**src/rtl/wash_pkg.sv**
```systemverilog
// Shared definitions for the wash cycle controller: phase encodings, mode
// constants and the per-mode phase-duration table.
package wash_pkg;

  typedef enum logic [2:0] {
    PH_IDLE  = 3'd0,
    PH_FILL  = 3'd1,
    PH_WASH  = 3'd2,
    PH_RINSE = 3'd3,
    PH_SPIN  = 3'd4,
    PH_DONE  = 3'd5,
    PH_PAUSE = 3'd6
  } phase_e;

  localparam logic [3:0] MODE_LIGHT  = 4'b0001;
  localparam logic [3:0] MODE_NORMAL = 4'b0010;
  localparam logic [3:0] MODE_HEAVY  = 4'b0100;
  localparam logic [3:0] MODE_SPIN   = 4'b1000;

  function automatic logic is_one_hot(input logic [3:0] mode);
    logic ok;
    case (mode)
      MODE_LIGHT, MODE_NORMAL, MODE_HEAVY, MODE_SPIN: ok = 1'b1;
      default:                                        ok = 1'b0;
    endcase
    return ok;
  endfunction

  // Seconds spent in a timed phase; non-timed phases and unknown modes are 0.
  function automatic logic [4:0] phase_secs(input logic [3:0] mode, input phase_e ph);
    logic [4:0] s;
    s = 5'd0;
    case (mode)
      MODE_LIGHT: begin
        case (ph)
          PH_FILL:  s = 5'd2;
          PH_WASH:  s = 5'd3;
          PH_RINSE: s = 5'd2;
          PH_SPIN:  s = 5'd2;
          default:  s = 5'd0;
        endcase
      end
      MODE_NORMAL: begin
        case (ph)
          PH_FILL:  s = 5'd2;
          PH_WASH:  s = 5'd5;
          PH_RINSE: s = 5'd3;
          PH_SPIN:  s = 5'd3;
          default:  s = 5'd0;
        endcase
      end
      MODE_HEAVY: begin
        case (ph)
          PH_FILL:  s = 5'd2;
          PH_WASH:  s = 5'd8;
          PH_RINSE: s = 5'd4;
          PH_SPIN:  s = 5'd4;
          default:  s = 5'd0;
        endcase
      end
      MODE_SPIN: begin
        case (ph)
          PH_SPIN:  s = 5'd4;
          default:  s = 5'd0;
        endcase
      end
      default: s = 5'd0;
    endcase
    return s;
  endfunction

  // First timed phase after ph whose duration is nonzero, else DONE.
  function automatic phase_e next_run_phase(input logic [3:0] mode, input phase_e ph);
    phase_e nxt;
    if (ph < PH_FILL && phase_secs(mode, PH_FILL) != 5'd0) begin
      nxt = PH_FILL;
    end else if (ph < PH_WASH && phase_secs(mode, PH_WASH) != 5'd0) begin
      nxt = PH_WASH;
    end else if (ph < PH_RINSE && phase_secs(mode, PH_RINSE) != 5'd0) begin
      nxt = PH_RINSE;
    end else if (ph < PH_SPIN && phase_secs(mode, PH_SPIN) != 5'd0) begin
      nxt = PH_SPIN;
    end else begin
      nxt = PH_DONE;
    end
    return nxt;
  endfunction

endpackage

```
**src/rtl/sec_timer.sv**
```systemverilog
// One-second prescaler plus per-phase seconds down-counter. Loading a zero
// value clears both counters.
module sec_timer
  import wash_pkg::*;
#(
  parameter int TICKS_PER_SEC = 50_000_000,
  parameter int SEC_W         = 5
) (
  input  logic             clk,
  input  logic             rst,
  input  logic             load,
  input  logic [SEC_W-1:0] load_value,
  input  logic             enable,
  output logic [SEC_W-1:0] sec_left,
  output logic             expire
);

  localparam int PRE_W = (TICKS_PER_SEC > 1) ? $clog2(TICKS_PER_SEC) : 1;
  localparam logic [PRE_W-1:0] PRE_MAX = PRE_W'(TICKS_PER_SEC - 1);

  logic [PRE_W-1:0] presc_d, presc_q;
  logic [SEC_W-1:0] sec_d, sec_q;

  // Counter update: load wins over counting
  always_comb begin
    presc_d = presc_q;
    sec_d   = sec_q;
    if (load) begin
      sec_d   = load_value;
      presc_d = (load_value == {SEC_W{1'b0}}) ? {PRE_W{1'b0}} : PRE_MAX;
    end else if (enable) begin
      if (presc_q == {PRE_W{1'b0}}) begin
        presc_d = PRE_MAX;
        sec_d   = sec_q - SEC_W'(1);
      end else begin
        presc_d = presc_q - PRE_W'(1);
      end
    end else begin
      presc_d = presc_q;
    end
  end

  // Counter registers
  always_ff @(posedge clk) begin
    if (rst) begin
      presc_q <= {PRE_W{1'b0}};
      sec_q   <= {SEC_W{1'b0}};
    end else begin
      presc_q <= presc_d;
      sec_q   <= sec_d;
    end
  end

  assign sec_left = sec_q;
  assign expire   = (presc_q == {PRE_W{1'b0}}) && (sec_q == SEC_W'(1));

endmodule

```
**src/rtl/wash_cycle_controller.sv**
```systemverilog
// Coin-laundry cycle sequencer: fill, wash, rinse, spin for a latched one-hot
// mode, with door-interlock pause and abort. Outputs are registered.
module wash_cycle_controller
  import wash_pkg::*;
#(
  parameter int TICKS_PER_SEC = 50_000_000,
  parameter int SEC_W         = 5
) (
  input  logic             clk,
  input  logic             rst,
  input  logic [3:0]       Mode,
  input  logic             Start,
  input  logic             DoorClosed,
  input  logic             Abort,
  output logic             isRunning,
  output logic [2:0]       Phase,
  output logic [SEC_W-1:0] SecLeft,
  output logic             WaterValve,
  output logic             Motor,
  output logic             DrainPump,
  output logic             Done
);

  phase_e state_d, state_q;
  phase_e saved_d, saved_q;
  logic [3:0] mode_d, mode_q;

  logic             t_load, t_enable, t_expire;
  logic [SEC_W-1:0] t_value;

  logic running_d, running_q, valve_d, valve_q;
  logic motor_d, motor_q, drain_d, drain_q, done_d, done_q;

  sec_timer #(
    .TICKS_PER_SEC(TICKS_PER_SEC),
    .SEC_W        (SEC_W)
  ) u_timer (
    .clk       (clk),
    .rst       (rst),
    .load      (t_load),
    .load_value(t_value),
    .enable    (t_enable),
    .sec_left  (SecLeft),
    .expire    (t_expire)
  );

  // Next state: start qualification, then abort > door > timer in running phases
  always_comb begin
    state_d  = state_q;
    saved_d  = saved_q;
    mode_d   = mode_q;
    t_load   = 1'b0;
    t_value  = {SEC_W{1'b0}};
    t_enable = 1'b0;
    case (state_q)
      PH_IDLE: begin
        if (Start && DoorClosed && !Abort && is_one_hot(Mode)) begin
          mode_d  = Mode;
          state_d = next_run_phase(Mode, PH_IDLE);
          t_load  = 1'b1;
          t_value = SEC_W'(phase_secs(Mode, state_d));
        end else begin
          state_d = PH_IDLE;
        end
      end
      PH_FILL, PH_WASH, PH_RINSE, PH_SPIN: begin
        if (Abort) begin
          state_d = PH_IDLE;
          t_load  = 1'b1;
        end else if (!DoorClosed) begin
          saved_d = state_q;
          state_d = PH_PAUSE;
        end else if (t_expire) begin
          state_d = next_run_phase(mode_q, state_q);
          t_load  = 1'b1;
          t_value = SEC_W'(phase_secs(mode_q, state_d));
        end else begin
          t_enable = 1'b1;
        end
      end
      PH_PAUSE: begin
        if (Abort) begin
          state_d = PH_IDLE;
          t_load  = 1'b1;
        end else if (DoorClosed) begin
          state_d = saved_q;
        end else begin
          state_d = PH_PAUSE;
        end
      end
      PH_DONE: state_d = PH_IDLE;
      default: begin
        state_d = PH_IDLE;
        t_load  = 1'b1;
      end
    endcase
  end

  // Actuator decode from the next state so outputs line up with Phase
  always_comb begin
    running_d = 1'b0;
    valve_d   = 1'b0;
    motor_d   = 1'b0;
    drain_d   = 1'b0;
    done_d    = 1'b0;
    case (state_d)
      PH_FILL: begin
        running_d = 1'b1;
        valve_d   = 1'b1;
      end
      PH_WASH: begin
        running_d = 1'b1;
        motor_d   = 1'b1;
      end
      PH_RINSE, PH_SPIN: begin
        running_d = 1'b1;
        motor_d   = 1'b1;
        drain_d   = 1'b1;
      end
      PH_PAUSE: running_d = 1'b1;
      PH_DONE:  done_d    = 1'b1;
      default:  running_d = 1'b0;
    endcase
  end

  // State and output registers
  always_ff @(posedge clk) begin
    if (rst) begin
      state_q   <= PH_IDLE;
      saved_q   <= PH_IDLE;
      mode_q    <= 4'b0000;
      running_q <= 1'b0;
      valve_q   <= 1'b0;
      motor_q   <= 1'b0;
      drain_q   <= 1'b0;
      done_q    <= 1'b0;
    end else begin
      state_q   <= state_d;
      saved_q   <= saved_d;
      mode_q    <= mode_d;
      running_q <= running_d;
      valve_q   <= valve_d;
      motor_q   <= motor_d;
      drain_q   <= drain_d;
      done_q    <= done_d;
    end
  end

  assign Phase      = state_q;
  assign isRunning  = running_q;
  assign WaterValve = valve_q;
  assign Motor      = motor_q;
  assign DrainPump  = drain_q;
  assign Done       = done_q;

endmodule

```
**config.mk**
```make
export PLATFORM = ihp-sg13g2
export DESIGN_NAME = wash_cycle_controller
export DESIGN_NICKNAME = d
export VERILOG_FILES = /design/src/rtl/wash_pkg.sv /design/src/rtl/sec_timer.sv /design/src/rtl/wash_cycle_controller.sv
export SDC_FILE = /design/constraint.sdc
export NUM_CORES = 1
export LEC_CHECK = 0
export BUFFER_PORTS_ARGS = -buffer_cell sg13g2_buf_2
export CAP_MARGIN = 20
export CORE_ASPECT_RATIO = 0.5
export CORE_UTILIZATION = 56
export CTS_BUF_LIST = sg13g2_buf_2
export CTS_CLUSTER_DIAMETER = 150
export DETAILED_ROUTE_END_ITERATION = 10
export PLACE_DENSITY = 0.81
export SLEW_MARGIN = 0
export SYNTH_ARGS = -nofsm -noshare
export SYNTH_HDL_FRONTEND = slang
export SYNTH_HIERARCHICAL = 1
export SYNTH_SLANG_ARGS = --single-unit
export TNS_END_PERCENT = 10
```
**constraint.sdc**
```tcl
create_clock -name clk -period 2.4 [get_ports clk]
set_clock_uncertainty 0.05 [all_clocks]
set_input_delay 0 -clock clk [delete_from_list [all_inputs] [get_ports clk]]
set_output_delay 0 -clock clk [all_outputs]
set_load 0.01 [all_outputs]
```
* Word level (Yosys, flattened, before mapping)
Index checks and enable logic that the tools add are counted.
** Storage, ports and cells
- Bits in registers :: 46
** Cells by class
- Add/sub/neg operators :: 2
- $lt $le $gt $ge :: 4
- Equality and inequality tests :: 29
- Muxes and demuxes :: 104
- Bitwise logic cells :: 2
- Reduce and logical (&&, ||, !) cells :: 38
** Operators by type and width (number)
- 5-bit two-way mux :: 43
- 26-bit two-way mux :: 4
- 3-bit one-hot mux with 3 select lines :: 7
- 3-bit two-way mux :: 20
- 4-bit one-hot mux with 3 select lines :: 4
- 5-bit one-hot mux with 4 select lines :: 2
- 5-bit nonzero test :: 8
- 26-bit logical NOT :: 1
- 26-bit by 1-bit subtractor with 26-bit output (second input constant) :: 1
- 3-bit by 2-bit equality test with 1-bit output (second input constant) :: 8
- 3-bit equality test (second input constant) :: 8
- 1-bit two-way mux :: 18
- 3-bit OR reduction :: 5
- 3-bit by 1-bit equality test with 1-bit output (second input constant) :: 4
- 5-bit one-hot mux with 2 select lines :: 1
- 2-bit OR reduction :: 5
- 4-bit by 1-bit equality test with 1-bit output (second input constant) :: 2
- 4-bit by 2-bit equality test with 1-bit output (second input constant) :: 2
- 4-bit by 3-bit equality test with 1-bit output (second input constant) :: 2
- 4-bit equality test (second input constant) :: 2
- 1-bit logical AND :: 8
- 2-bit one-hot mux with 2 select lines :: 2
- 4-bit OR reduction :: 2
- 3-bit by 2-bit < comparator with 1-bit output (second input constant) :: 2
- other kinds (14) :: 18

* Longest topological paths before layout
Gate-level depths: netlist (run 1).
- Depth in word-level cells :: 52
- Mapped depth :: 16
- Depth with buffers taken out :: 13

* Cells and area by module
Netlist (run 1), hierarchy kept.
** Modules (own cells, without submodules)
- sec_timer :: instances 1, cells each 233, area an instance 3523.3 um^2, seq. area each 1518.7 um^2
- wash_cycle_controller :: instances 1, cells each 148, area an instance 2166.3 um^2, seq. area each 734.8 um^2

* Worst setup path after synthesis (run 1)
OpenSTA, ideal clock, no wires.
- Kind :: flip-flop to flip-flop
- Start :: register u_timer.presc_q[14]
- End :: register u_timer.presc_q[23]
- Library setup time :: 0.125 ns
- Arrival time :: 2.230 ns
- Setup slack :: -0.005 ns
- Cell stages (with the launch flop) :: 16
- Buffers on the path :: 2
- Path through :: dfrbpq_1 -> nor4_2 -> nand4_1 -> nor3_2 -> and4_1 -> nand2_2 -> a21oi_1 -> o21ai_1 -> o21ai_1 -> buf_1 -> nor2b_1 -> and2_1 -> buf_1 -> nor3_1 -> a22oi_1 -> nand3_1
** Between the ends
- Elaborated cells on any way between the ends :: 21
- Those cells by class :: add/sub: 1; mux: 16; reduce/logical: 4
** RTL lines
- from (decl) :: line sec_timer.sv:21 : logic [PRE_W-1:0] presc_d, presc_q;
- from (signal assigned) :: line sec_timer.sv:46 : presc_q <= {PRE_W{1'b0}};
- from (signal assigned) :: line sec_timer.sv:49 : presc_q <= presc_d;
- 26-bit logical NOT * :: line sec_timer.sv:55 : assign expire = (presc_q == {PRE_W{1'b0}}) && (sec_q == SEC_W'(1));
- 1-bit logical AND * :: line sec_timer.sv:55
- net t_expire :: line wash_cycle_controller.sv:28 : logic t_load, t_enable, t_expire;
- 1-bit two-way mux * :: line wash_cycle_controller.sv:73 : end else if (t_expire) begin
- 1-bit two-way mux * :: line wash_cycle_controller.sv:70 : end else if (!DoorClosed) begin
- 1-bit two-way mux * :: line wash_cycle_controller.sv:67 : if (Abort) begin
- 1-bit one-hot mux with 4 select lines * :: line wash_cycle_controller.sv:55 : case (state_q)
- net t_load :: line wash_cycle_controller.sv:28
- 26-bit two-way mux / 2-bit nonzero test (equally long branches)
Mark *: on every way through the listed nets, which the timed path passes. The rest lies on a longest branch. The select of a mux whose other input is x is not followed.
A chain may end at the register's enable or synchronous reset.

* Worst setup path after layout (run 1)
- Start :: register u_timer.presc_q[11]
- End :: register u_timer.presc_q[21]
** Between the ends
- Longest elaborated chain between the ends :: 9
- Elaborated cells on any way between the ends :: 21
- Those cells by class :: add/sub: 1; mux: 16; reduce/logical: 4
** RTL lines
- 26-bit logical NOT :: line sec_timer.sv:55
- 1-bit logical AND :: line sec_timer.sv:55
- net t_expire :: line wash_cycle_controller.sv:28
- 5-bit two-way mux :: line wash_cycle_controller.sv:73
- 5-bit two-way mux :: line wash_cycle_controller.sv:70
- 5-bit two-way mux :: line wash_cycle_controller.sv:67
- 5-bit one-hot mux with 2 select lines :: line wash_cycle_controller.sv:55
- net t_value[1] :: line wash_cycle_controller.sv:29 : logic [SEC_W-1:0] t_value;
- 5-bit logical NOT :: line sec_timer.sv:30 : presc_d = (load_value == {SEC_W{1'b0}}) ? {PRE_W{1'b0}} : PRE_MAX;
- 26-bit two-way mux :: line sec_timer.sv:30
- 26-bit two-way mux :: line sec_timer.sv:28 : if (load) begin
The timed path passes the listed nets, and every way through them passes these cells. The select of a mux whose other input is x is not followed.

==> flow_metrics.env, run 1 <==
export IMPL_num_vias=3094
export IMPL_startpoint_type="register"
export IMPL_setup_viol=0
export IMPL_pre_cts_slack_ps=-25.0
export IMPL_synthTopCellsByArea="dfrbpq_1 40%, o21ai_1 7.0%, a21oi_1 3.8%"
export IMPL_taps=0
export IMPL_tightestPinTransition_ps=378
export IMPL_rsz0062_at_grt="true"
export IMPL_grt_pass1_vias=2925
export IMPL_via_per_inst=6.42
export IMPL_relSlewSlack=0.849
export IMPL_cp_end_kind="register"
export IMPL_overflow=0
export IMPL_post_route_period_util=0.964
export IMPL_routabilityCongestion=0.504
export IMPL_wire_per_inst_um=21.7
export IMPL_grt_pass1_wl_um=17200
export IMPL_syn_area_per_cell_um2=14.9
export IMPL_synth_warnings=4
export IMPL_core_um2=9670
export IMPL_firstDrtPassIters=4
export IMPL_clock_sinks=46
export IMPL_dp_cells=460
export IMPL_die_area_um2=18900
export IMPL_power_density_nw_per_um2=237
export IMPL_hp_class="in2reg"
export IMPL_yosysSeqAreaShare=0.396
export IMPL_cp_top_family="simple AND/OR/NAND/NOR gates"
export IMPL_grt_usage=0.0781
export IMPL_cts_inserted_buffers=9
export IMPL_nFillCells=488
export IMPL_ys_seq_elements=46
export IMPL_syn_to_final_growth_pct=13.6
export IMPL_path_cells="nor4_2, nand4_1, buf_2, nor3_2, and4_1, nand2_2, nor3_2, nand4_1, o21ai_1, nor4_1, and2_1, nor3_1, a21oi_1, o21ai_1"
export IMPL_holdWs_ps=119
export IMPL_fin_nets=491
export IMPL_outcome="complete, no violations"
export IMPL_antenna_cells=0
export IMPL_yosysTopAreaCellShare=0.396
export IMPL_drv_fanout=0
export IMPL_ant_nets=0
export IMPL_drtIter0Drc=286
export IMPL_die_x_um=178
export IMPL_ys_types=41
export IMPL_finalInstanceArea_um2=6460
export IMPL_wl_um=10400
export IMPL_slowest_delay_ps=240
export IMPL_cp_max_fo=5
export IMPL_crit_slowest_cell="nor3_1"
export IMPL_cts_tree="built"
export IMPL_die_h_um=106
export IMPL_worstPathRequired_ps=2490
export IMPL_num_rows=18
export IMPL_fmax_mhz=432
export IMPL_slew_violations=0
export IMPL_layout_cells_non_filler=482
export IMPL_syn_area_um2=5690
export IMPL_critPathBufInv=1
export IMPL_place_hpwl_um=7880
export IMPL_io_buffer_count=21
export IMPL_io_pins=22
export IMPL_initial_core_util=0.589
export IMPL_leakagePower_nw=231
export IMPL_clk_path_buf_depth=2
export IMPL_criticalPathCategory="reg2reg"
export IMPL_layout_setup_ws_ps=86.3
export IMPL_clk_pin_slew_worst_paths_ps=70
export IMPL_cts_htree_levels=3
export IMPL_drive_gt1_frac=0.127
export IMPL_antenna_found_initial=0
export IMPL_root_buffer="buf_2"
export IMPL_arrival_ps=2400
export IMPL_grt_max_degree=9
export IMPL_clk_latency_ps=260
export IMPL_syn_inst=381
export IMPL_synth_top_cell_by_area="dfrbpq_1"
export IMPL_drc=0
export IMPL_finalCriticalPeriod_ps=2310
export IMPL_hold_viol=0
export IMPL_max_cap_viol_count=0
export IMPL_place_area_um2=6190
export IMPL_ir_drop_uv=2670
export IMPL_synth_ff_type="dfrbpq_1"
-- tightest hold or removal path, delay by kind of cell --
kind                   cells  cell delay, ps
buffers and inverters      1              60
AND/OR/NAND/NOR            2             120
AO/OA/AOI/OAI              2             210
-- layout make-up --
type / instances / area (um2) / share of cell area
clock inverters: 2 / 10.9 / 0.00168
flip-flops and latches: 46 / 2250 / 0.349
multi-input cells: 294 / 3080 / 0.476
clock buffers: 9 / 81.6 / 0.0126
repair buffers: 67 / 602 / 0.0932
inverters: 16 / 87.1 / 0.0135
tie cells: 48 / 348 / 0.0539
-- where the power goes --
| group | internal [mW] | switching [mW] | total, mW |
|---|---|---|---|
| logic | 0.0840 | 0.139 | 0.223 |
| clock network | 0.0768 | 0.161 | 0.237 |
| registers | 1.05 | 0.0147 | 1.07 |
-- per-layer routing --
layer,global-route usage,wire [um],part of all wire,up-vias
Metal1,-,-,-,1551
Metal2,0.199,5250,0.50,1390
Metal3,0.121,4530,0.43,151
Metal4,0.00200,641,0.061,2
Metal5,0,22,0.0021,-
-- synth_stat cells (2+ instances only) --
| cell type | count |
|---|---|
| dfrbpq_1 | 46 |
| o21ai_1 | 44 |
| nor2_1 | 27 |
| nand2_1 | 26 |
| a21oi_1 | 24 |
| nor3_1 | 18 |
| inv_1 | 16 |
| nor4_1 | 15 |
| nand2b_1 | 12 |
| nor2b_1 | 12 |
| buf_1 | 11 |
| or4_1 | 10 |
| xnor2_1 | 10 |
| a21o_1 | 9 |
| a22oi_1 | 9 |
| nand3_1 | 9 |
| nand4_1 | 9 |
| or2_1 | 9 |
| or3_1 | 8 |
| and2_1 | 7 |
| mux2_1 | 6 |
| nor4_2 | 6 |
| and4_1 | 5 |
| buf_8 | 5 |
| buf_4 | 3 |
| nor2_2 | 3 |
| and3_1 | 2 |
| buf_2 | 2 |
| mux2_2 | 2 |
| nand3b_1 | 2 |
| nor3_2 | 2 |
| tiehi | 2 |
| xor2_1 | 2 |
-- cells in the final DEF (no fill, tap or decap), drive strengths merged --
cell,instances
a221oi,1
buf,69
tielo,2
nor4,21
a22oi,9
or3,8
dfrbpq,46
and4,5
or4,11
nor2,30
inv,18
nand2b,12
mux2,8
nand2,27
tiehi,46
and3,2
or2,10
nand3,9
and2,7
xnor2,10
nand4,9
dlygate4sd3,7
nor3,20
nand3b,2
nor2b,12
o21ai,44
xor2,2
a21oi,25
a21o,10
-- through the flow --
step,setup TNS (ps),power (mW),utilization
finish,0,1.53,0.669
global route,-338,1.59,0.669
CTS,0,1.53,0.662
detailed placement,-36.8,1.29,0.640
global placement,-11.7,1.29,0.640
floorplan,0,1.24,-
-- registers in the layout (all words and copies together), names as in the netlist, 3 cells and up --
name	cells
Phase	3
saved_q	3
u_timer/presc_q	26
u_timer/sec_left	5
mode_q	4
-- logic make-up (layout without fill, tap and decap cells) --
group / after synthesis / after routing / share of synthesized area
xor gates and xnor gates: 12 / 12 / 0.0306
and+or+nand+nor: 185 / 185 / 0.327
DFF: 46 / 46 / 0.396
other: 3 / 48 / 0.00383
muxes: 8 / 8 / 0.0261
AOI/OAI and AO/OA: 89 / 89 / 0.153
buffers and inverters: 38 / 94 / 0.0635
-- worst paths after layout --
check | startpoint | endpoint | slack, ps | cells past startpoint
setup / recovery | u_timer/presc_q[11] | u_timer/presc_q[21] | 90 | 14
hold / removal | Start | Phase[2] | 120 | 5
setup reg to reg | u_timer/presc_q[11] | u_timer/presc_q[21] | 90 | 14
hold reg to reg | u_timer/presc_q[21] | u_timer/presc_q[21] | 270 | 2
-- what timing repair did --
action,CTS,global route
pin swaps,0,3
hold buffers,7,0
endpoints found under the setup margin,2,30
hold endpoints to repair,10,0
setup buffers,0,4
resized for setup,1,11
(Power assumes the default switching activity.)
==> run 2, diff against run 1 <==
--- a/config.mk
+++ b/config.mk
@@ -5,14 +5,14 @@
 export SDC_FILE = /design/constraint.sdc
 export NUM_CORES = 1
 export LEC_CHECK = 0
+export ABC_AREA = 1
 export BUFFER_PORTS_ARGS = -buffer_cell sg13g2_buf_2
-export CAP_MARGIN = 20
 export CORE_ASPECT_RATIO = 0.5
 export CORE_UTILIZATION = 56
 export CTS_BUF_LIST = sg13g2_buf_2
 export CTS_CLUSTER_DIAMETER = 150
 export DETAILED_ROUTE_END_ITERATION = 10
-export PLACE_DENSITY = 0.81
+export PLACE_DENSITY = 0.82
 export SLEW_MARGIN = 0
 export SYNTH_ARGS = -nofsm -noshare
 export SYNTH_HDL_FRONTEND = slang
==> run 2 against run 1 <==
  * Setup slack better by 43 ps
  * Clock power hardly changed
  * Hold slack lost 92 ps
  * Routed wire length is 13% lower
  * Largest cell class unchanged
==> flow_metrics.env, run 2 <==
export IMPL_die_area_um2=17900
export IMPL_core_um2=8790
export IMPL_layout_cells_non_filler=519
export IMPL_cp_max_fo=8
export IMPL_largest_register="u_timer/presc_q"
export IMPL_yosysTopAreaCellShare=0.427
export IMPL_grt_usage=0.0708
export IMPL_slew_violations=0
export IMPL_ys_types=31
export IMPL_largest_reg_flops=26
export IMPL_ys_seq_elements=46
export IMPL_outcome="complete, no violations"
export IMPL_cts_htree_levels=3
export IMPL_drv_fanout=0
export IMPL_finalCriticalPeriod_ps=2270
export IMPL_fmax_mhz=440
export IMPL_metal3_length_um=4030
export IMPL_dp_cells=486
export IMPL_hold_viol=0
export IMPL_syn_area_per_cell_um2=13.0
export IMPL_num_vias=2782
export IMPL_rr_startpoint="u_timer/presc_q[15]"
export IMPL_cp_top_family="simple AND/OR/NAND/NOR gates"
export IMPL_final_common_cell="nand2_1"
export IMPL_holdPathEnd="mode_q[1]"
export IMPL_firstDrtPassIters=4
export IMPL_die_h_um=104
export IMPL_wl_um=9070
export IMPL_synth_ff_type="dfrbpq_1"
export IMPL_initial_core_util=0.601
export IMPL_via_per_inst=5.36
export IMPL_wire_per_inst_um=17.5
export IMPL_taps=0
export IMPL_metal4WireLength_um=231
export IMPL_post_route_period_util=0.946
export IMPL_syn_to_final_growth_pct=19.7
export IMPL_wl_metal2_um=4810
export IMPL_worstHoldPathCells=5
export IMPL_startpoint_type="register"
export IMPL_ant_nets=0
export IMPL_grt_pass1_wl_um=14900
export IMPL_num_rows=17
export IMPL_synth_most_common_cell="nand2_1"
export IMPL_drive_gt1_frac=0.160
export IMPL_clock_sinks=46
export IMPL_rsz0062_at_grt="true"
export IMPL_drc=0
export IMPL_syn_inst=407
export IMPL_fin_nets=528
export IMPL_io_pins=22
export IMPL_max_cap_viol_count=0
export IMPL_antenna_found_initial=0
export IMPL_grt_max_degree=9
export IMPL_slowest_delay_ps=240
export IMPL_path_cells="nor4_1, inv_1, nor3_1, inv_1, nor3_2, nand3_1, nor4_2, buf_2, nand2_2, nor2_2, o21ai_1, nand2_1, nand2b_1, nor4_2, nor2_2, buf_4, nand2_1, a21oi_1"
export IMPL_synth_warnings=4
export IMPL_clk_latency_ps=260
export IMPL_relSlewSlack=0.894
export IMPL_overflow=0
export IMPL_clk_path_buf_depth=2
export IMPL_setup_viol=0
export IMPL_syn_area_um2=5280
export IMPL_io_buffer_count=21
export IMPL_power_mw=1.66
export IMPL_hp_class="in2reg"
export IMPL_routabilityCongestion=0.489
export IMPL_die_x_um=172
export IMPL_setup_tns_ps=0
export IMPL_ys_top_cells_by_count="85 x nand2_1, 46 x dfrbpq_1, 46 x inv_1"
export IMPL_cp_end_kind="register"
export IMPL_cts_inserted_buffers=9
export IMPL_antenna_cells=0
export IMPL_final_cell_mix="82 x nand2_1, 46 x tiehi, 45 x dfrbpq_1, 45 x inv_1, 40 x nor2_1"
export IMPL_ir_drop_uv=6200
export IMPL_r2r_slack_ps=130
export IMPL_place_hpwl_um=6770
export IMPL_worstRegToRegCells=18
export IMPL_worstPathRequired_ps=2480
export IMPL_drtIter0Drc=253
export IMPL_cts_tree="built"
export IMPL_arrival_ps=2350
export IMPL_power_density_nw_per_um2=262
export IMPL_clk_pin_slew_worst_paths_ps=80
export IMPL_root_buffer="buf_2"
export IMPL_leakagePower_nw=180
export IMPL_tightestPinTransition_ps=265
export IMPL_synthTopCellsByArea="dfrbpq_1 43%, nand2_1 12%, a21oi_1 6.4%"
export IMPL_critPathBufInv=4
export IMPL_crit_slowest_cell="nor4_1"
export IMPL_grt_pass1_vias=2688
export IMPL_cp_startpoint="u_timer/presc_q[15]"
export IMPL_yosysSeqAreaShare=0.427
export IMPL_min_delay_start="Start"
export IMPL_r2r_end="u_timer/presc_q[21]"
export IMPL_criticalPathCategory="reg2reg"
export IMPL_synth_top_cell_by_area="dfrbpq_1"
run 2: cell types whose count changed in the layout (fill, tap and decap cells not counted), moves of 9 or more:
| cell | delta |
|---|---|
| a22oi_1 | -9 |
| a21oi_1 | +11 |
| nand2_2 | +13 |
| nor4_1 | -14 |
| nor2_1 | +14 |
| nand3_1 | +14 |
| or4_1 | -10 |
| inv_1 | +27 |
| o21ai_1 | -10 |
| nand2_1 | +58 |
run 2: how the worst max path moves through the flow:
stage | to | slack, ps | depth (start not counted)
CTS | u_timer/presc_q[2] | 2 | 17
detailed placement | u_timer/presc_q[12] | -60 | 16
global route | u_timer/presc_q[6] | -100 | 18
floorplan | u_timer/presc_q[0] | -150 | 17
global placement | u_timer/presc_q[4] | 50 | 17
finish | u_timer/presc_q[21] | 130 | 18
run 2: kinds of logic (layout without fill, tap and decap cells):
group	count (synthesis)	in the layout	synth area share
other	3	47	0.00412
and+or+nand+nor	218	218	0.350
xor gates and xnor gates	6	6	0.0165
AOI/OAI and AO/OA	74	74	0.130
buffers and inverters	60	128	0.0731
DFF	46	46	0.427
run 2: power by group:
| part | internal, mW | switching [mW] |
|---|---|---|
| Clock | 0.0769 | 0.162 |
| Combinational | 0.125 | 0.207 |
| Sequential | 1.07 | 0.0167 |
run 2: metal layers:
| layer | global-route usage | part of all wire | up-vias |
|---|---|---|---|
| Metal5 | 0 | 0 | - |
| Metal4 | 0 | 0.025 | 0 |
| Metal3 | 0.120 | 0.44 | 61 |
| Metal2 | 0.168 | 0.53 | 1192 |
| Metal1 | - | - | 1529 |
run 2: cell type report:
cell class	count	area (um2)
sequential	46	2260
clock buffer	9	81.6
clock inverter	2	10.9
tie	47	341
fill	449	2470
inverter	51	314
timing repair buffer	66	637
multi-input combinational	298	2680
run 2: through the flow:
| step | utilization | cell area [um2] | worst slack [ps] | hold WS, ps |
|---|---|---|---|---|
| floorplan | - | 5630 | -145 | 2.72 |
| global placement | 0.672 | 5910 | 50.9 | 128 |
| detailed placement | 0.672 | 5910 | -59.4 | 129 |
| CTS | 0.698 | 6130 | 2.06 | 3.53 |
| global route | 0.719 | 6320 | -96.4 | 23.8 |
| finish | 0.719 | 6320 | 129 | 27.9 |
run 2: worst reg2reg max path, stage delays in order (launching register included):
cell,delay (ps)
dfrbpq_1,220
nor4_1,240
inv_1,70
nor3_1,100
inv_1,90
nor3_2,120
nand3_1,130
nor4_2,180
buf_2,130
nand2_2,70
nor2_2,80
o21ai_1,60
nand2_1,40
nand2b_1,90
nor4_2,60
nor2_2,120
buf_4,150
nand2_1,60
a21oi_1,60
run 2: what timing repair did:
action,in CTS,in global routing
hold buffers,7,0
endpoints found under the setup margin,27,31
setup buffers,2,13
pin swaps,2,14
gates resized for setup,1,23
cloned,0,0
endpoints found under the hold margin,14,0
==> run 3, diff against run 2 <==
--- a/config.mk
+++ b/config.mk
@@ -6,13 +6,13 @@
 export NUM_CORES = 1
 export LEC_CHECK = 0
 export ABC_AREA = 1
-export BUFFER_PORTS_ARGS = -buffer_cell sg13g2_buf_2
-export CORE_ASPECT_RATIO = 0.5
-export CORE_UTILIZATION = 56
+export BUFFER_PORTS_ARGS = -buffer_cell sg13g2_buf_4
+export CORE_ASPECT_RATIO = 0.75
+export CORE_UTILIZATION = 62
 export CTS_BUF_LIST = sg13g2_buf_2
 export CTS_CLUSTER_DIAMETER = 150
 export DETAILED_ROUTE_END_ITERATION = 10
-export PLACE_DENSITY = 0.82
+export PLACE_DENSITY = 0.86
 export SLEW_MARGIN = 0
 export SYNTH_ARGS = -nofsm -noshare
 export SYNTH_HDL_FRONTEND = slang
==> constraint.sdc (replaced) <==
create_clock -name clk -period 2.1 [get_ports clk]
set_clock_uncertainty 0.05 [all_clocks]
set_input_delay 0 -clock clk [delete_from_list [all_inputs] [get_ports clk]]
set_output_delay 0 -clock clk [all_outputs]
set_load 0.01 [all_outputs]
==> run 3 against run 2 <==
  * The run now ends with setup timing unresolved
  * Global-route usage grew 3.6 points
  * Sequential share of layout area shrank 3.2 points
  * Fmax shrank 5.6%
  * Setup slack lost 430 ps
  * Die area shrank 8.9%
  * Clock power grew 41%
  * Largest power group unchanged
==> flow_metrics.env, run 3 (same netlist as run 2, synthesis figures left out) <==
export IMPL_final_common_cell="nand2_1"
export IMPL_cp_end_kind="register"
export IMPL_slowest_delay_ps=210
export IMPL_r2r_end="u_timer/presc_q[6]"
export IMPL_r2r_slack_ps=-300
export IMPL_power_density_nw_per_um2=304
export IMPL_firstDrtPassIters=5
export IMPL_cp_max_fo=6
export IMPL_grt_pass1_wl_um=19400
export IMPL_die_x_um=142
export IMPL_die_area_um2=16300
export IMPL_root_buffer="buf_2"
export IMPL_clk_latency_ps=280
export IMPL_rr_startpoint="u_timer/presc_q[0]"
export IMPL_die_h_um=115
export IMPL_startpoint_type="register"
export IMPL_finalCriticalPeriod_ps=2400
export IMPL_antenna_cells=0
export IMPL_min_delay_start="Abort"
export IMPL_tightestPinTransition_ps=312
export IMPL_violations="setup timing"
export IMPL_overflow=0
export IMPL_fin_nets=572
export IMPL_cts_htree_levels=3
export IMPL_setup_viol=35
export IMPL_taps=0
export IMPL_metal3_length_um=5110
export IMPL_outcome="complete, but fails checks"
export IMPL_hp_class="in2reg"
export IMPL_routabilityCongestion=0.497
export IMPL_drv_fanout=0
export IMPL_drive_gt1_frac=0.194
export IMPL_max_cap_viol_count=0
export IMPL_holdPathEnd="Phase[2]"
export IMPL_layout_setup_ws_ps=-305
export IMPL_place_hpwl_um=8170
export IMPL_critPathBufInv=2
export IMPL_grt_max_degree=9
export IMPL_drc=0
export IMPL_cts_inserted_buffers=9
export IMPL_initial_core_util=0.659
export IMPL_wl_metal2_um=5760
export IMPL_cp_top_family="simple AND/OR/NAND/NOR gates"
export IMPL_metal4WireLength_um=1500
export IMPL_criticalPathCategory="reg2reg"
export IMPL_fmax_mhz=416
export IMPL_largest_register="u_timer/presc_q"
export IMPL_hold_viol=0
export IMPL_slew_violations=0
export IMPL_grt_pass1_vias=3184
export IMPL_drtIter0Drc=254
export IMPL_grt_usage=0.107
export IMPL_clk_path_buf_depth=2
export IMPL_arrival_ps=2490
export IMPL_core_um2=8020
export IMPL_final_cell_mix="76 x nand2_1, 67 x buf_1, 46 x tiehi, 46 x inv_1, 44 x dfrbpq_1"
export IMPL_worstRegToRegCells=18
export IMPL_pre_cts_slack_ps=-111
export IMPL_leakagePower_nw=118
export IMPL_cp_startpoint="u_timer/presc_q[0]"
export IMPL_wl_um=12400
export IMPL_power_mw=2.11
export IMPL_ant_nets=0
export IMPL_ir_drop_uv=6780
export IMPL_rsz0062_at_grt="true"
export IMPL_io_pins=22
export IMPL_io_buffer_count=21
export IMPL_relSlewSlack=0.875
export IMPL_wire_per_inst_um=21.8
export IMPL_post_route_period_util=1.15
export IMPL_nFillCells=282
export IMPL_num_rows=20
export IMPL_largest_reg_flops=26
export IMPL_worstHoldPathCells=4
export IMPL_clk_pin_slew_worst_paths_ps=80
export IMPL_crit_slowest_cell="dfrbpq_2"
export IMPL_clock_sinks=46
export IMPL_path_cells="nor2_2, nand4_1, nor3_2, nand4_1, nor3_2, nand3_1, nor4_2, buf_2, nand2_2, nor2_2, o21ai_1, nand2_1, nand2b_2, nor4_2, buf_1, o21ai_1, nand2_1, a21oi_2"
export IMPL_via_per_inst=5.94
export IMPL_syn_to_final_growth_pct=31.6
export IMPL_antenna_found_initial=0
export IMPL_num_vias=3373
export IMPL_worstPathRequired_ps=2190
export IMPL_cts_tree="built"
[run 3: changes by cell type in the layout (fill, tap and decap cells not counted), sizes merged]
| cell | previous run | this run |
|---|---|---|
| buf | 68 | 118 |
| dlygate4sd3 | 7 | 6 |
[run 3: stage by stage]
stage,hold WS (ps),cells,TNS (ps),instance area (um2),util
after floorplan,2.68,451,-8700,5650,-
after global placement,119,508,-0.330,6260,0.780
after detailed placement,119,508,-2040,6260,0.780
after CTS,4.31,563,-1140,6760,0.843
after global routing,18.9,568,-12420,6950,0.867
final,43.7,568,-6260,6950,0.867
[run 3: repair_timing]
item,in CTS,in global routing
pin swaps,4,19
endpoints found under the hold margin,16,2
setup buffers,35,8
setup endpoints to repair,29,38
hold buffers,5,1
resized for setup,8,34
[run 3: cell type report]
class	instances	area, um2	share of cell area
multi-input cells	298	2750	0.396
inverters	51	312	0.0449
tie cells	47	341	0.0491
flip-flops and latches	46	2260	0.325
clock inverters	2	10.9	0.00157
clock buffers	14	127	0.0183
repair buffers	110	1150	0.166
[run 3: worst min-delay path, cell delays in order]
cell and delay [ps]:
buf_4 70, inv_1 90, nand2_2 90, a21oi_1 70
[run 3: where the power goes]
group	switching [mW]	internal [mW]
sequential	0.0188	1.22
clock	0.203	0.133
combinational	0.322	0.216
[run 3: per-layer routing]
| metal | vias to the layer above | track usage | part of all wire |
|---|---|---|---|
| Metal5 | - | 0 | 0.00081 |
| Metal4 | 6 | 0.0116 | 0.12 |
| Metal3 | 240 | 0.153 | 0.41 |
| Metal2 | 1499 | 0.283 | 0.47 |
| Metal1 | 1628 | - | - |
[run 3: worst max path at each step]
stage	endpoint	slack (ps)	depth (start not counted)
finish	u_timer/presc_q[6]	-300	18
detailed placement	u_timer/presc_q[22]	-110	18
global route	u_timer/presc_q[6]	-470	18
CTS	u_timer/presc_q[2]	-80	18
global placement	u_timer/presc_q[21]	-0.3	18
floorplan	u_timer/presc_q[12]	-430	17
